==> src/rtl/mips_ctrl_pkg.sv <==
// Shared definitions for the multicycle MIPS control block: the opcode
// constants, the state encoding, the ALU/PC mux encodings and the control
// word that the decoder hands back to the top level.
package mips_ctrl_pkg;

    localparam logic [5:0] OP_RTYPE = 6'b000000;
    localparam logic [5:0] OP_LW    = 6'b100011;
    localparam logic [5:0] OP_SW    = 6'b101011;
    localparam logic [5:0] OP_BEQ   = 6'b000100;
    localparam logic [5:0] OP_ADDI  = 6'b001000;
    localparam logic [5:0] OP_J     = 6'b000010;

    typedef enum logic [3:0] {
        S_FETCH   = 4'd0,
        S_DECODE  = 4'd1,
        S_MEMADR  = 4'd2,
        S_MEMRD   = 4'd3,
        S_MEMWB   = 4'd4,
        S_MEMWR   = 4'd5,
        S_EXEC    = 4'd6,
        S_RTYPEWB = 4'd7,
        S_BRANCH  = 4'd8,
        S_ADDIEX  = 4'd9,
        S_ADDIWB  = 4'd10,
        S_JUMP    = 4'd11
    } state_e;

    localparam logic [1:0] ALUOP_ADD   = 2'b00;
    localparam logic [1:0] ALUOP_SUB   = 2'b01;
    localparam logic [1:0] ALUOP_FUNCT = 2'b10;

    localparam logic [1:0] SRCB_REGB     = 2'b00;
    localparam logic [1:0] SRCB_FOUR     = 2'b01;
    localparam logic [1:0] SRCB_SEXT     = 2'b10;
    localparam logic [1:0] SRCB_SEXT_SH2 = 2'b11;

    localparam logic [1:0] PCSRC_ALU    = 2'b00;
    localparam logic [1:0] PCSRC_ALUOUT = 2'b01;
    localparam logic [1:0] PCSRC_JUMP   = 2'b10;

    typedef struct packed {
        logic       pc_write;
        logic       pc_write_cond;
        logic       iord;
        logic       mem_read;
        logic       mem_write;
        logic       ir_write;
        logic       mem_to_reg;
        logic       reg_write;
        logic       reg_dst;
        logic       alu_src_a;
        logic [1:0] alu_src_b;
        logic [1:0] alu_op;
        logic [1:0] pc_source;
    } ctrl_t;

    function automatic logic is_supported(input logic [5:0] op);
        return (op == OP_RTYPE) || (op == OP_LW) || (op == OP_SW) ||
               (op == OP_BEQ) || (op == OP_ADDI) || (op == OP_J);
    endfunction

endpackage

==> src/rtl/mips_ctrl_decode.sv <==
// Combinational control-word decoder.
//   state_i     : current FSM state
//   mem_ready_i : memory handshake, only consulted in FETCH
//   ctrl_o      : datapath strobes and mux selects for this cycle
module mips_ctrl_decode
    import mips_ctrl_pkg::*;
(
    input  state_e     state_i,
    input  logic       mem_ready_i,
    output ctrl_t      ctrl_o
);

    always_comb begin
        ctrl_o = '0;
        case (state_i)
            S_FETCH: begin
                ctrl_o.mem_read  = 1'b1;
                ctrl_o.alu_src_b = SRCB_FOUR;
                // IR and PC only latch once the fetch has actually completed
                ctrl_o.ir_write  = mem_ready_i;
                ctrl_o.pc_write  = mem_ready_i;
            end
            S_DECODE: ctrl_o.alu_src_b = SRCB_SEXT_SH2;
            S_MEMADR: begin
                ctrl_o.alu_src_a = 1'b1;
                ctrl_o.alu_src_b = SRCB_SEXT;
            end
            S_MEMRD: begin
                ctrl_o.mem_read = 1'b1;
                ctrl_o.iord     = 1'b1;
            end
            S_MEMWB: begin
                ctrl_o.reg_write  = 1'b1;
                ctrl_o.mem_to_reg = 1'b1;
            end
            S_MEMWR: begin
                ctrl_o.mem_write = 1'b1;
                ctrl_o.iord      = 1'b1;
            end
            S_EXEC: begin
                ctrl_o.alu_src_a = 1'b1;
                ctrl_o.alu_op    = ALUOP_FUNCT;
            end
            S_RTYPEWB: begin
                ctrl_o.reg_write = 1'b1;
                ctrl_o.reg_dst   = 1'b1;
            end
            S_BRANCH: begin
                ctrl_o.alu_src_a     = 1'b1;
                ctrl_o.alu_op        = ALUOP_SUB;
                ctrl_o.pc_write_cond = 1'b1;
                ctrl_o.pc_source     = PCSRC_ALUOUT;
            end
            S_ADDIEX: begin
                ctrl_o.alu_src_a = 1'b1;
                ctrl_o.alu_src_b = SRCB_SEXT;
            end
            S_ADDIWB: ctrl_o.reg_write = 1'b1;
            S_JUMP: begin
                ctrl_o.pc_write  = 1'b1;
                ctrl_o.pc_source = PCSRC_JUMP;
            end
            default: ctrl_o = '0;
        endcase
    end

endmodule

==> src/rtl/mips_multicycle_ctrl.sv <==
// Main control FSM for the multicycle MIPS datapath.
//   clk_i, rst_ni       : clock, async active-low reset
//   opcode_i, zero_i    : instruction opcode, ALU zero flag
//   mem_ready_i         : memory completed the current access
//   *_o strobes/selects : datapath control (zero while in reset)
//   illegal_o           : pulse in DECODE for an unsupported opcode
//   state_o             : current state, for debug
//   instr_count_o       : retired instruction count (wraps)
// zero_i is carried for interface completeness; branch gating on it is
// done in the datapath.
module mips_multicycle_ctrl
    import mips_ctrl_pkg::*;
(
    input  logic        clk_i,
    input  logic        rst_ni,
    input  logic [5:0]  opcode_i,
    input  logic        zero_i,
    input  logic        mem_ready_i,
    output logic        pc_write_o,
    output logic        pc_write_cond_o,
    output logic        iord_o,
    output logic        mem_read_o,
    output logic        mem_write_o,
    output logic        ir_write_o,
    output logic        mem_to_reg_o,
    output logic        reg_write_o,
    output logic        reg_dst_o,
    output logic        alu_src_a_o,
    output logic [1:0]  alu_src_b_o,
    output logic [1:0]  alu_op_o,
    output logic [1:0]  pc_source_o,
    output logic        illegal_o,
    output logic [3:0]  state_o,
    output logic [31:0] instr_count_o
);

    state_e      state_q, state_d;
    logic [31:0] count_q, count_d;
    logic        retire;
    ctrl_t       ctrl_raw, ctrl;

    mips_ctrl_decode u_decode (
        .state_i     (state_q),
        .mem_ready_i (mem_ready_i),
        .ctrl_o      (ctrl_raw)
    );

    // Reset is sampled directly so no strobe can fire while it is held low
    assign ctrl = rst_ni ? ctrl_raw : '0;

    always_comb begin
        state_d = S_FETCH;
        retire  = 1'b0;
        case (state_q)
            S_FETCH:   state_d = mem_ready_i ? S_DECODE : S_FETCH;
            S_DECODE: begin
                case (opcode_i)
                    OP_LW, OP_SW: state_d = S_MEMADR;
                    OP_RTYPE:     state_d = S_EXEC;
                    OP_BEQ:       state_d = S_BRANCH;
                    OP_ADDI:      state_d = S_ADDIEX;
                    OP_J:         state_d = S_JUMP;
                    default:      state_d = S_FETCH;
                endcase
            end
            S_MEMADR:  state_d = (opcode_i == OP_SW) ? S_MEMWR : S_MEMRD;
            S_MEMRD:   state_d = mem_ready_i ? S_MEMWB : S_MEMRD;
            S_MEMWB:   retire  = 1'b1;
            S_MEMWR: begin
                state_d = mem_ready_i ? S_FETCH : S_MEMWR;
                retire  = mem_ready_i;
            end
            S_EXEC:    state_d = S_RTYPEWB;
            S_RTYPEWB: retire  = 1'b1;
            S_BRANCH:  retire  = 1'b1;
            S_ADDIEX:  state_d = S_ADDIWB;
            S_ADDIWB:  retire  = 1'b1;
            S_JUMP:    retire  = 1'b1;
            default:   state_d = S_FETCH;
        endcase
        count_d = retire ? count_q + 32'd1 : count_q;
    end

    always_ff @(posedge clk_i or negedge rst_ni) begin
        if (!rst_ni) begin
            state_q <= S_FETCH;
            count_q <= '0;
        end else begin
            state_q <= state_d;
            count_q <= count_d;
        end
    end

    assign pc_write_o      = ctrl.pc_write;
    assign pc_write_cond_o = ctrl.pc_write_cond;
    assign iord_o          = ctrl.iord;
    assign mem_read_o      = ctrl.mem_read;
    assign mem_write_o     = ctrl.mem_write;
    assign ir_write_o      = ctrl.ir_write;
    assign mem_to_reg_o    = ctrl.mem_to_reg;
    assign reg_write_o     = ctrl.reg_write;
    assign reg_dst_o       = ctrl.reg_dst;
    assign alu_src_a_o     = ctrl.alu_src_a;
    assign alu_src_b_o     = ctrl.alu_src_b;
    assign alu_op_o        = ctrl.alu_op;
    assign pc_source_o     = ctrl.pc_source;
    assign illegal_o       = rst_ni && (state_q == S_DECODE) && !is_supported(opcode_i);
    assign state_o         = state_q;
    assign instr_count_o   = count_q;

endmodule

==> config.mk <==
export PLATFORM = asap7
export DESIGN_NAME = mips_multicycle_ctrl
export DESIGN_NICKNAME = d
export VERILOG_FILES = /design/src/rtl/mips_ctrl_pkg.sv /design/src/rtl/mips_ctrl_decode.sv /design/src/rtl/mips_multicycle_ctrl.sv
export SDC_FILE = /design/constraint.sdc
export NUM_CORES = 1
export LEC_CHECK = 0
export ABC_AREA = 1
export BUFFER_PORTS_ARGS = -buffer_cell BUFx2_ASAP7_75t_R
export CAP_MARGIN = 25
export CORE_MARGIN = 1
export CORE_UTILIZATION = 61
export CORNER = TC
export DETAILED_ROUTE_END_ITERATION = 10
export GPL_TIMING_DRIVEN = 0
export PLACE_DENSITY = 0.91
export SLEW_MARGIN = 15
export SYNTH_ARGS = -nofsm -noshare
export SYNTH_HDL_FRONTEND = slang
export SYNTH_HIERARCHICAL = 1
export SYNTH_MINIMUM_KEEP_SIZE = 0
export SYNTH_SLANG_ARGS = --single-unit
==> constraint.sdc <==
# times in ps, capacitances in fF
create_clock -name clk_i -period 730 [get_ports clk_i]
set_input_delay 73 -clock clk_i [delete_from_list [all_inputs] [get_ports clk_i]]
set_output_delay 73 -clock clk_i [all_outputs]
set_load 1 [all_outputs]
Yosys cells after proc, flatten, opt, wreduce, memory -nomap -nowiden
Cells that the tools add are included.
{"block": "word_totals", "reg_bits": 36, "inputBits": 10, "out_inout_bits": 53}
{"block": "classes", "addsub": 1, "n_eq_ne": 16, "mux": 21, "n_reduce_logical": 17}
{"operator": "adder 32 x 1 -> 32 bit, second input constant", "count": 1}
{"operator": "case mux 4 bit (7 select lines)", "count": 1}
{"operator": "case mux 4 bit (5 select lines)", "count": 1}
{"operator": "equality test 4 x 3 -> 1 bit, second input constant", "count": 4}
{"operator": "equality test 4 bit, second input constant", "count": 4}
{"operator": "two-way mux 16 bit", "count": 1}
{"operator": "equality test 6 bit, second input constant", "count": 2}
{"operator": "two-way mux 1 bit", "count": 10}
{"operator": "two-way mux 3 bit", "count": 3}
{"operator": "equality test 4 x 2 -> 1 bit, second input constant", "count": 2}
{"operator": "case mux 2 bit (2 select lines)", "count": 2}
{"operator": "OR reduction 2 bit", "count": 4}
{"operator": "equality test 6 x 2 -> 1 bit, second input constant", "count": 1}
{"operator": "equality test 6 x 3 -> 1 bit, second input constant", "count": 1}
{"operator": "equality test 6 x 4 -> 1 bit, second input constant", "count": 1}
{"operator": "zero test 6 bit", "count": 1}
{"operator": "case mux 2 bit (3 select lines)", "count": 1}
{"operator": "logical OR 1 bit", "count": 5}
{"operator": "OR reduction 5 bit", "count": 1}
{"operator": "equality test 4 x 1 -> 1 bit, second input constant", "count": 1}
{"operator": "zero test 4 bit", "count": 1}
{"operator": "case mux 1 bit (2 select lines)", "count": 2}
{"operator": "OR reduction 4 bit", "count": 1}
{"operator": "OR reduction 3 bit", "count": 1}
{"operator": "2 further kinds", "count": 3}

Logic depth before layout (Yosys ltp)
Gate-level depths: netlist (run 1).
{"block": "logic_depth", "depth_word": 8, "mapped_depth": 8, "ltp_nobuf": 7}

Modules after synthesis
Netlist (run 1), hierarchy kept.
{"module": "mips_multicycle_ctrl", "instances": 1, "cells_each": 312, "area_each_um2": 39.045, "seq_area_each_um2": 13.647}
{"module": "mips_ctrl_decode", "instances": 1, "cells_each": 37, "area_each_um2": 3.397, "seq_area_each_um2": 0.000}

Least setup slack after synthesis (run 1)
OpenSTA, ideal clock, no wires.
{"block": "synth_timing", "path_type": "register -> register", "start": "register state_q[2] (netlist: state_o[2])", "end": "register count_q[23] (netlist: instr_count_o[23])", "t_arrival_ps": 267.6, "required_ps": 711.1, "slack_ps": 443.5, "path_stages_with_launch": 9, "n_path_buf": 1, "path_cell_list": "DFFASRHQNx1 -> INVx2 -> NOR2x1 -> AOI21x1 -> INVx1 -> AOI21x1 -> BUFx4f -> NOR3x1 -> XOR2x2"}
{"block": "synth_via", "elab_chain_len": 3, "word_cells_on_any_way": 8, "cone_classes": "eq/ne: 6; mux: 1; reduce/logical: 1"}
{"element": "start, declared", "line_no": "mips_multicycle_ctrl.sv:37", "text": "state_e state_q, state_d;"}
{"element": "start signal, assigned", "line_no": "mips_multicycle_ctrl.sv:89", "text": "state_q <= state_d;"}
{"element": "equality test 4 bit or equality test 4 x 3 -> 1 bit (tied branches)", "line_no": "mips_multicycle_ctrl.sv:54", "text": "case (state_q)"}
{"element": "OR reduction 5 bit (no source line)"}
{"element": "case mux 1 bit (2 select lines) (*)", "line_no": "mips_multicycle_ctrl.sv:54"}
{"element": "end signal, assigned", "line_no": "mips_multicycle_ctrl.sv:90", "text": "count_q <= count_d;"}
{"element": "end, declared", "line_no": "mips_multicycle_ctrl.sv:38", "text": "logic [31:0] count_q, count_d;"}
Mark *: on every way between the ends. The rest lies on a longest branch, timed or not.
A chain may end at the register's enable or synchronous reset.

==> key figures, run 1 <==
Yosys
  – Simple-Gate Fraction of Synth Area: between 40% and 50%
  – Top FF cell, synth: DFFASRHQNx1
  – Top-area cell type share of the netlist area: 32.2%
  – Largest family of logic cells by synthesized area: simple AND/OR/NAND/NOR gates
  – Complex-gate fraction of the synthesized area: about 5.3%
  – Mapped Area: between 40 and 50 µm²
  – Yosys warning count: 33
  – Netlist cell types: 27
  – Cells after Synth: about 350
  – Mapped Avg Cell Area: 0.122 µm²
  – Fraction of registers with async set/reset: 100%
  – Post-synthesis adder-cell area fraction: 0%
  – Most common cell in the netlist: NOR2x1
  – Synth Register Bits: 36
  – Post-synthesis sequential area ratio: between 30% and 40%
  – Synth top area cells: DFFASRHQNx1 (32%), NOR2x1 (15%), NAND2x1 (12%)
  – Largest area contributor in the netlist: DFFASRHQNx1
  – Post-synthesis xor/xnor area fraction: 11.4%
  – Synth cell count leaders: NOR2x1 (75), NAND2x1 (58), INVx1 (52)

Power and ir drop
  – Worst vdd ir: ~1.1 mV
  – Pwr/cell area: 4340 nW/µm²
  – Pleak: slightly above 40 nW

Worst setup path
  – R2r startpoint: state_o[1]$_DFF_PN0_
  – Crit. End Element: output pin
  – Critical path data required time: around 660 ps
  – Worst Reg-to-Reg Cells: 7
  – Critical path class: register to output pin
  – CP max FO: 6
  – R2R Setup Slk: roughly 400 ps
  – CP arrival: roughly 300 ps
  – Worst Setup Start Kind: register
  – R2r endpoint: instr_count_o[10]$_DFFE_PN0P_

CTS
  – CTS sink count: 36
  – H-tree levels: 2
  – Cts repair resizes: 0
  – CTS root buffer: BUFx2
  – Clk pin slew, worst setup/hold paths: ~32 ps
  – Postcts setup bufs: 0
  – Worst skew pair latency: roughly 52 ps
  – Hold_buf cts: 0
  – Clock buffer count from CTS: 5
  – CTS tree: done
  – Clock Tree Buf Depth: 2

Run
  – Max cap viols: 0

Floorplanning
  – # rows: 30
  – I/O pins: 63
  – Die span in x: just over 10 µm
  – Die area: roughly 110 µm²
  – Starting Density: a little under two thirds
  – Height of the chip: 10.3 µm
  – Core area: 66.9 µm²

Drt
  – Starting DRT DRC Count: 29
  – Wire per inst: between 1 and 1.5 µm
  – Vias: 3,018
  – Antenna Nets Post-Route: 0
  – DR vias/cell: 5.88
  – Drt first pass iters: 2
  – Detailed-route wire length: roughly 730 µm
  – Drt drc: 0

Timing
  – Clock skew: 4.59 ps
  – Worst Max-Slew Pin Slew: ~190 ps
  – RSZ-0062 raised after global routing: no
  – Tmin final: roughly 370 ps
  – Slew headroom: about two fifths
  – Slew Limit Fails: 0
  – Final setup TNS: 0 ps
  – Achievable clock frequency: ~2700 MHz
  – Final period util: 51.3%
  – Final Hold Vio Count: 0
  – Final setup violation count: 0

Min path
  – Worst hold-check path type: input port to async pin

Final layout
  – Nets: roughly 460
  – Synthesis-to-layout area growth: 19.8%
  – Antenna Cells: 0
  – Post-layout util: between 70% and 80%
  – Share of layout cells above drive strength 1: around 33%
  – Layout Cells excl Fill: roughly 510

Placement
  – GPL Wtd Cong: approximately 0.55
  – Post-DP HPWL: 615 µm
  – Placed Instances: 505
  – IO buf count: between 60 and 70

Global routing
  – Gr ovfl total: 0
  – Maximum number of pins on one net before global-route repair: 45
  – Total GRT Usage: approximately 8.8%
  – First-pass GRT wire length: between 1000 and 1500 µm
  – Vias in the first global route: between 2k and 3k

Status
  – Status: complete, no violations
-- cell families (layout without fill, tap and decap cells) --
| logic type | Yosys count | count (layout) |
|---|---|---|
| simple gates | 199 | 199 |
| buf+inv | 64 | 133 |
| flops | 36 | 36 |
| xor+xnor | 30 | 30 |
| compound gates | 19 | 19 |
| other cells | 1 | 36 |
-- layer usage --
| layer | part of all wire (%) | wire (µm) | vias up | track usage, % |
|---|---|---|---|---|
| M1 | - | - | 1201 | - |
| M2 | 36 | 261 | 1592 | 19.0 |
| M3 | 50 | 370 | 182 | 18.2 |
| M4 | 9.8 | 72 | 43 | 2.73 |
| M5 | 4.1 | 30 | 0 | 2.57 |
| M6 | 0 | 0 | 0 | 0 |
| M7 | 0 | 0 | - | 0 |
-- sequential cells by signal, indices dropped and copies added (netlist names) --
| register | flops |
|---|---|
| instr_count_o | 32 |
| state_o | 4 |
-- metrics by stage --
step | power (mW) | hold WS (ps) | cell area [µm²] | setup slack [ps]
after floorplan | 0.164 | 51.8 | 44.0 | 444
after global placement | 0.189 | 63.8 | 50.2 | 396
after detailed placement | 0.190 | 68.9 | 50.2 | 393
after CTS | 0.222 | 50.1 | 50.9 | 356
after global routing | 0.230 | 48.5 | 50.9 | 345
final | 0.221 | 47.3 | 50.9 | 356
-- worst max path at each step --
stage,from,to,slack [ps],cells after the start
5_1_grt,state_o[0]$_DFF_PN0_,alu_op_o[0],345,7
6_report,state_o[0]$_DFF_PN0_,alu_op_o[0],356,7
2_1_floorplan,state_o[2]$_DFF_PN0_,instr_count_o[23]$_DFFE_PN0P_,444,8
3_5_place_dp,rst_ni,pc_write_cond_o,393,4
3_3_place_gp,rst_ni,pc_write_cond_o,396,4
4_1_cts,state_o[0]$_DFF_PN0_,alu_op_o[0],356,7
-- layout by cell type, fill, tap and decap left out, drive strengths merged --
cell type,n
TIEHI,36
XOR2,30
NAND2,60
INV,58
AO21,4
OR4,2
NOR3,4
NAND3,4
BUF,75
NOR2,77
AOI21,5
AND2,36
AND4,3
DFFASRHQN,36
AND3,13
OAI21,7
OAI22,1
AOI211,2
-- power breakdown --
| part | leakage [nW] | switching, mW | internal, mW |
|---|---|---|---|
| registers | 6.19 | 0.0131 | 0.0583 |
| clock network | 0.716 | 0.0180 | 0.0142 |
| logic | 33.7 | 0.0656 | 0.0516 |
-- critical path, cell delays in order, from the launching register on --
cell         delay, ps
DFFASRHQNx1         89
INVx2               30
BUFx6f              26
NOR2x1              18
AND2x2              29
BUFx2               19
AND2x2              18
BUFx2               20
-- final cells by class --
cell class,count,area [µm²]
Buffer,6,0.627
Clock buffer,8,0.685
Fill cell,356,16.1
Inverter,58,2.65
Multi-Input combinational cell,248,25.5
Sequential cell,36,13.6
Tap cell,60,1.75
Tie cell,36,1.57
Timing Repair Buffer,61,4.45
Note: power is estimated with default switching activity, not from simulation.
==> run 2, diff against run 1 <==
--- a/config.mk
+++ b/config.mk
@@ -5,15 +5,15 @@
 export SDC_FILE = /design/constraint.sdc
 export NUM_CORES = 1
 export LEC_CHECK = 0
-export ABC_AREA = 1
+export ABC_AREA = 0
 export BUFFER_PORTS_ARGS = -buffer_cell BUFx2_ASAP7_75t_R
 export CAP_MARGIN = 25
 export CORE_MARGIN = 1
-export CORE_UTILIZATION = 61
+export CORE_UTILIZATION = 50
 export CORNER = TC
 export DETAILED_ROUTE_END_ITERATION = 10
 export GPL_TIMING_DRIVEN = 0
-export PLACE_DENSITY = 0.91
+export PLACE_DENSITY = 0.81
 export SLEW_MARGIN = 15
 export SYNTH_ARGS = -nofsm -noshare
 export SYNTH_HDL_FRONTEND = slang
==> constraint.sdc (replaced) <==
# times in ps, capacitances in fF
create_clock -name clk_i -period 300 [get_ports clk_i]
set_input_delay 30 -clock clk_i [delete_from_list [all_inputs] [get_ports clk_i]]
set_output_delay 30 -clock clk_i [all_outputs]
set_load 1 [all_outputs]
==> key figures, run 2 <==
Status
  – Status: finished with violations
  – Failing checks: negative setup slack

Placement
  – Place WS: -12.9 ps (-406 ps)
  – IO buf count: 60 (-1.6%)
  – Post-DP HPWL: 527 µm (-14%)
  – Dpl cell area: 44.4 µm² (-12%)
  – GPL Wtd Cong: 0.538 (-1.9%)

CTS
  – CTS root buffer: BUFx2
  – Hold_buf cts: 0 (unchanged)
  – Clock Tree Buf Depth: 2 (unchanged)
  – H-tree levels: 2 (unchanged)
  – CTS tree: done
  – Clock buffer count from CTS: 5 (unchanged)
  – Clk pin slew, worst setup/hold paths: 38 ps (+6 ps)
  – CTS sink count: 36 (unchanged)
  – Worst skew pair latency: 55 ps (+4 ps)

Yosys
  – Largest area contributor in the netlist: DFFASRHQNx1
  – Fraction of registers with async set/reset: 100% (unchanged)
  – Synth cell count leaders: INVx1 (46), DFFASRHQNx1 (36), AND2x2 (29)
  – Most common cell in the netlist: INVx1
  – Top-area cell type share of the netlist area: 37.2% (+5.1 points)
  – Cells after Synth: 276 (-21%)
  – Top FF cell, synth: DFFASRHQNx1
  – Mapped Area: 36.6 µm² (-14%)
  – Netlist cell types: 36 (+33%)
  – Yosys warning count: 33 (unchanged)
  – Mapped Avg Cell Area: 0.133 µm² (+9.2%)
  – Synth top area cells: DFFASRHQNx1 (37%), XNOR2x2 (11%), AND2x2 (6.9%)
  – Post-synthesis sequential area ratio: 37.2% (+5.1 points)
  – Synth Register Bits: 36 (unchanged)

Power and ir drop
  – Pleak: 47.0 nW (+16%)
  – Pwr/cell area: 8870 nW/µm² (+100%)
  – Worst vdd ir: 2.58 mV (+120%)

Min path
  – Worst hold-check path type: input port to async pin

Worst setup path
  – Crit. End Element: output pin
  – Crit-path cells: INVx2 -> BUFx6f -> AND2x4 -> AND3x2 -> OR3x2 -> AND2x2 -> BUFx3
  – Critical path data required time: 270 ps (-387 ps)
  – CP arrival: 271 ps (-31 ps)
  – Critical-path top delay cell: DFFASRHQNx1
  – Critical path class: register to output pin
  – Worst path max stage delay: 72 ps (-17 ps)
  – CP max FO: 5 (-1)
  – Worst Setup Start Kind: register

Timing
  – Worst setup margin: -0.557 ps (-356 ps)
  – Slew headroom: 42.3% (+0.61 points)
  – Final Hold Vio Count: 0 (unchanged)
  – Clock skew: 6.09 ps (+1.50 ps)
  – Final period util: 100%
  – Final setup violation count: 1 (+1)
  – Tmin final: 301 ps
  – Slew Limit Fails: 0 (unchanged)
  – Achievable clock frequency: roughly 3300 MHz
  – Worst Max-Slew Pin Slew: 185 ps (-1.95 ps)
  – RSZ-0062 raised after global routing: yes

Drt
  – M4 WL: 72 µm (unchanged)
  – M2 Routed Length: 264 µm (+1.1%)
  – Wire per inst: 1.58 µm (+11%)
  – Vias: 2,966 (-1.7%)
  – DR vias/cell: 6.30 (+7.0%)
  – Starting DRT DRC Count: 98 (+240%)
  – Routed length on M3: 372 µm (+0.54%)
  – Drt first pass iters: 4 (+2)
  – Antenna Nets Post-Route: 0 (unchanged)
  – Detailed-route wire length: 746 µm (+1.6%)
  – Drt drc: 0 (unchanged)

Final layout
  – Antenna Cells: 0 (unchanged)
  – Nets: 418 (-9.5%)
  – Synthesis-to-layout area growth: 31.8%
  – Share of layout cells above drive strength 1: 46.9% (+14 points)
  – Fillcell total: 387 (+8.7%)
  – Commonest non-fill, non-tap cell in the layout: BUFx2
  – Cell area after layout: 48.3 µm² (-5.0%)
  – Max FFs per register: 32 (unchanged)
  – Most frequent cells in the layout: BUFx2 (68), INVx1 (42), DFFASRHQNx1 (36), TIEHIx1 (36), BUFx3 (33)

Floorplanning
  – Starting Density: 51.3% (-12 points)
  – # rows: 31 (+3.3%)
  – Core area: 71.4 µm² (+6.7%)
  – I/O pins: 63 (unchanged)
  – Height of the chip: 10.6 µm (+2.1%)
  – Die span in x: 10.6 µm (+2.1%)
  – Die area: 112 µm² (+4.3%)

Global routing
  – First-pass GRT wire length: 1220 µm (-2.2%)
  – Vias in the first global route: 2,818 (-2.9%)
  – Maximum number of pins on one net before global-route repair: 45 (unchanged)
  – Total GRT Usage: 8.36% (-0.40 points)
  – Gr ovfl total: 0 (unchanged)

Run
  – Max cap viols: 0 (unchanged)
run 2: changes by cell type after synthesis, moves of 7 or more:
cell,delta
XOR2x2,-25
XNOR2x2,+24
OR5x1,+7
NAND2x1,-54
NOR2x1,-67
OR4x1,+14
OR3x1,+18
run 2: layout make-up:
class | count | area (µm²) | area share, %
clock buffer | 6 | 0.569 | 1.18
tie | 36 | 1.57 | 3.26
buffer | 12 | 1.27 | 2.63
sequential | 36 | 13.6 | 28.3
clock inverter | 2 | 0.160 | 0.332
inverter | 48 | 2.26 | 4.68
multi-input combinational | 177 | 19.7 | 40.7
tap | 62 | 1.81 | 3.74
timing repair buffer | 92 | 7.35 | 15.2
run 2: worst paths after layout:
path                       cells after the start  slack [ps]                     startpoint                            end
setup / recovery                               7        -0.6           state_o[0]$_DFF_PN0_                    reg_write_o
hold / removal                                 1           2                         rst_ni  instr_count_o[31]$_DFFE_PN0P_
setup reg to reg                               8           4           state_o[2]$_DFF_PN0_  instr_count_o[12]$_DFFE_PN0P_
hold reg to reg                                2          66  instr_count_o[31]$_DFFE_PN0P_  instr_count_o[31]$_DFFE_PN0P_
max in group asynchronous                      1         256                         rst_ni           state_o[1]$_DFF_PN0_
min in group clk_i                             4          22                    opcode_i[4]           state_o[3]$_DFF_PN0_
run 2: logic make-up after synthesis:
group | after synthesis | synth area share, %
flops | 36 | 37.2
compound gates | 20 | 5.89
buf+inv | 62 | 9.23
xor+xnor | 32 | 14.2
other cells | 1 | 0.119
simple gates | 125 | 33.3
run 2: metal layers:
layer	global-route usage, %	part of all wire [%]	vias up
M7	0	0	-
M6	0	0	0
M5	2.93	4.8	0
M4	2.74	9.7	44
M3	16.9	50	184
M2	18.2	35	1593
M1	-	-	1145
run 2: power breakdown:
part | internal [mW] | leakage [nW] | switching (mW) | total, mW
Combinational | 0.114 | 39.8 | 0.0971 | 0.211
Sequential | 0.125 | 6.36 | 0.00838 | 0.133
Clock | 0.0338 | 0.827 | 0.0507 | 0.0845
Total | 0.272 | 47.0 | 0.156 | 0.428
run 2: through the flow:
step	TNS [ps]	utilization, %	hold slack [ps]	std cells	total power, mW
6_report	-0.557	67.6	1.62	471	0.428
5_1_grt	-57.6	67.6	2.04	471	0.444
4_1_cts	-5.80	66.2	6.72	461	0.420
3_5_place_dp	-49.5	62.1	66.1	433	0.312
2_1_floorplan	0	-	8.84	311	0.271
3_3_place_gp	-48.5	62.1	65.6	433	0.310
run 2: worst max-delay path: cells and delay by family (launching register included):
family	cells	cell delay (ps)
buffers and inverters	3	52
DFF	1	72
and+or+nand+nor	4	90
run 2: repair_timing:
action                                  CTS  global route
pin swaps                                 5             6
gates resized for setup                  20             8
setup buffers                            21            11
endpoints found under the setup margin   31            28
==> run 3, diff against run 2 <==
--- a/config.mk
+++ b/config.mk
@@ -9,11 +9,12 @@
 export BUFFER_PORTS_ARGS = -buffer_cell BUFx2_ASAP7_75t_R
 export CAP_MARGIN = 25
 export CORE_MARGIN = 1
-export CORE_UTILIZATION = 50
+export CORE_UTILIZATION = 51
 export CORNER = TC
+export CTS_BUF_LIST = BUFx4_ASAP7_75t_R
 export DETAILED_ROUTE_END_ITERATION = 10
 export GPL_TIMING_DRIVEN = 0
-export PLACE_DENSITY = 0.81
+export PLACE_DENSITY = 0.82
 export SLEW_MARGIN = 15
 export SYNTH_ARGS = -nofsm -noshare
 export SYNTH_HDL_FRONTEND = slang
==> key figures, run 3 (synthesis gave the netlist of run 2 again) <==
Placement
  – GPL Wtd Cong: 0.545 (+1.3%)
  – Post-DP HPWL: 536 µm (+1.6%)
  – IO buf count: 60 (unchanged)
  – Dpl cell area: 44.4 µm² (unchanged)
  – Placed Instances: 433 (unchanged)

Final layout
  – Synthesis-to-layout area growth: 30.0%
  – Most frequent cells in the layout: BUFx2 (54), INVx1 (42), DFFASRHQNx1 (36), TIEHIx1 (36), BUFx3 (34)
  – Antenna Cells: 0 (unchanged)
  – Share of layout cells above drive strength 1: 45.6% (-1.3 points)
  – Layout Cells excl Fill: 463 (-1.7%)
  – Commonest non-fill, non-tap cell in the layout: BUFx2
  – Cell area after layout: 47.6 µm² (-1.4%)
  – Fillcell total: 376 (-2.8%)
  – Max FFs per register: 32 (unchanged)
  – Post-layout util: 67.6% (about the same)
  – Nets: 410 (-1.9%)

CTS
  – Hold_buf cts: 0 (unchanged)
  – CTS tree: done
  – Clk pin slew, worst setup/hold paths: 23 ps (-15 ps)
  – CTS sink count: 36 (unchanged)
  – Worst skew pair latency: 56 ps (about the same)
  – Clock Tree Buf Depth: 2 (unchanged)
  – CTS root buffer: BUFx4
  – H-tree levels: 2 (unchanged)
  – Clock buffer count from CTS: 5 (unchanged)

Floorplanning
  – Die span in x: 10.5 µm (-0.80%)
  – Die area: 110 µm² (-1.6%)
  – Core area: 70.5 µm² (-1.3%)
  – Starting Density: 52.0% (+0.66 points)
  – I/O pins: 63 (unchanged)
  – Height of the chip: 10.5 µm (-0.80%)
  – # rows: 31 (unchanged)

Global routing
  – Maximum number of pins on one net before global-route repair: 45 (unchanged)
  – First-pass GRT wire length: 1170 µm (-4.2%)
  – Gr ovfl total: 0 (unchanged)
  – Vias in the first global route: 2,638 (-6.4%)
  – Total GRT Usage: 8.11% (-0.25 points)

Timing
  – Worst Max-Slew Pin Slew: 179 ps (-5.10 ps)
  – Slew headroom: 43.9% (+1.6 points)
  – Tmin final: 311 ps (+10.4 ps)
  – Clock skew: 3.54 ps (-2.55 ps)
  – Final setup violation count: 9 (+8)
  – Achievable clock frequency: 3220 MHz (-3.3%)
  – Worst setup margin: -10.9 ps (-10.4 ps)
  – Slew Limit Fails: 0 (unchanged)
  – RSZ-0062 raised after global routing: yes
  – Final Hold Vio Count: 0 (unchanged)
  – Final period util: 104% (+3.5 points)

Power and ir drop
  – Worst vdd ir: 2.79 mV (+8.3%)
  – Pwr/cell area: 8980 nW/µm² (+1.2%)
  – Pleak: 45.6 nW (-3.1%)

Worst setup path
  – Critical path class: register to output pin
  – Critical path data required time: 270 ps (about the same)
  – Worst Setup Start Kind: register
  – Delay-heaviest family, CP: simple AND/OR/NAND/NOR gates
  – CP arrival: 281 ps (+10 ps)
  – Worst path max stage delay: 78 ps (+6 ps)
  – Worst Path Buf+Inv: 3 (unchanged)
  – Critical-path top delay cell: DFFASRHQNx1
  – Crit. End Element: output pin
  – CP max FO: 5 (unchanged)
  – Crit-path cells: INVx2 -> BUFx6f -> AND2x4 -> AND3x2 -> OR3x2 -> AND2x2 -> BUFx3

Drt
  – Antenna Nets Post-Route: 0 (unchanged)
  – Drt first pass iters: 3 (-1)
  – DR vias/cell: 6.22 (-1.3%)
  – Starting DRT DRC Count: 51 (-48%)
  – Wire per inst: 1.56 µm (-1.3%)
  – Routed length on M3: 350 µm (-5.9%)
  – Drt drc: 0 (unchanged)
  – Detailed-route wire length: 724 µm (-2.9%)
  – M2 Routed Length: 266 µm (+0.76%)
  – DR top layer: M5
  – Vias: 2,879 (-2.9%)
  – M4 WL: 68 µm (-5.6%)

Min path
  – Worst hold-check path type: input port to async pin

Status
  – Failing checks: negative setup slack
  – Status: finished with violations

Run
  – Max cap viols: 0 (unchanged)
## run 3: layout make-up
class | count | area (µm²) | area share [%]
multi-input cells | 177 | 19.7 | 41.2
flip-flops and latches | 36 | 13.6 | 28.6
repair buffers | 83 | 6.65 | 14.0
inverters | 48 | 2.23 | 4.68
well taps | 62 | 1.81 | 3.79
tie cells | 36 | 1.57 | 3.30
plain buffers | 13 | 1.40 | 2.94
clock buffers | 5 | 0.510 | 1.07
clock inverters | 3 | 0.175 | 0.367
## run 3: worst paths after layout
path / start / end / slack [ps] / cells past startpoint
min in group clk_i: opcode_i[4] / state_o[3]$_DFF_PN0_ / 24 / 4
max in group asynchronous: rst_ni / state_o[2]$_DFF_PN0_ / 258 / 1
setup / recovery: state_o[0]$_DFF_PN0_ / reg_write_o / -11 / 7
hold / removal: rst_ni / instr_count_o[22]$_DFFE_PN0P_ / 5 / 1
setup reg to reg: instr_count_o[9]$_DFFE_PN0P_ / instr_count_o[23]$_DFFE_PN0P_ / -0.6 / 5
hold reg to reg: instr_count_o[31]$_DFFE_PN0P_ / instr_count_o[31]$_DFFE_PN0P_ / 65 / 2
## run 3: timing repair
item,in CTS,in global routing
gates resized for setup,23,10
endpoints found under the setup margin,28,25
pin swaps,7,8
setup buffers,18,5
## run 3: power by group
part	internal (mW)	total, mW	switching (mW)	leakage, nW
registers	0.125	0.135	0.00997	6.36
logic	0.116	0.212	0.0953	38.5
clock network	0.0327	0.0806	0.0479	0.750
## run 3: metal layers
metal,up-vias,GRT usage (%)
M2,1535,17.8
M1,1128,-
M4,49,2.20
M6,0,0
M5,0,3.33
M7,-,0
M3,167,16.3
## run 3: worst register-to-register path, stage by stage (launching register included)
cell         delay (ps)
DFFASRHQNx1          67
OR3x1                40
OR3x1                42
OR5x1                64
OR5x1                57
XNOR2x1              15
## run 3: per-stage QoR
stage / total power [mW] / setup WS (ps) / hold slack [ps] / setup TNS (ps)
floorplan: 0.271 / 0.913 / 8.84 / 0
global placement: 0.310 / -14.2 / 65.5 / -47.3
detailed placement: 0.313 / -14.6 / 65.9 / -57.4
CTS: 0.419 / -13.2 / 7.00 / -67.3
global route: 0.443 / -17.3 / 9.06 / -119
finish: 0.428 / -10.9 / 4.51 / -43.2
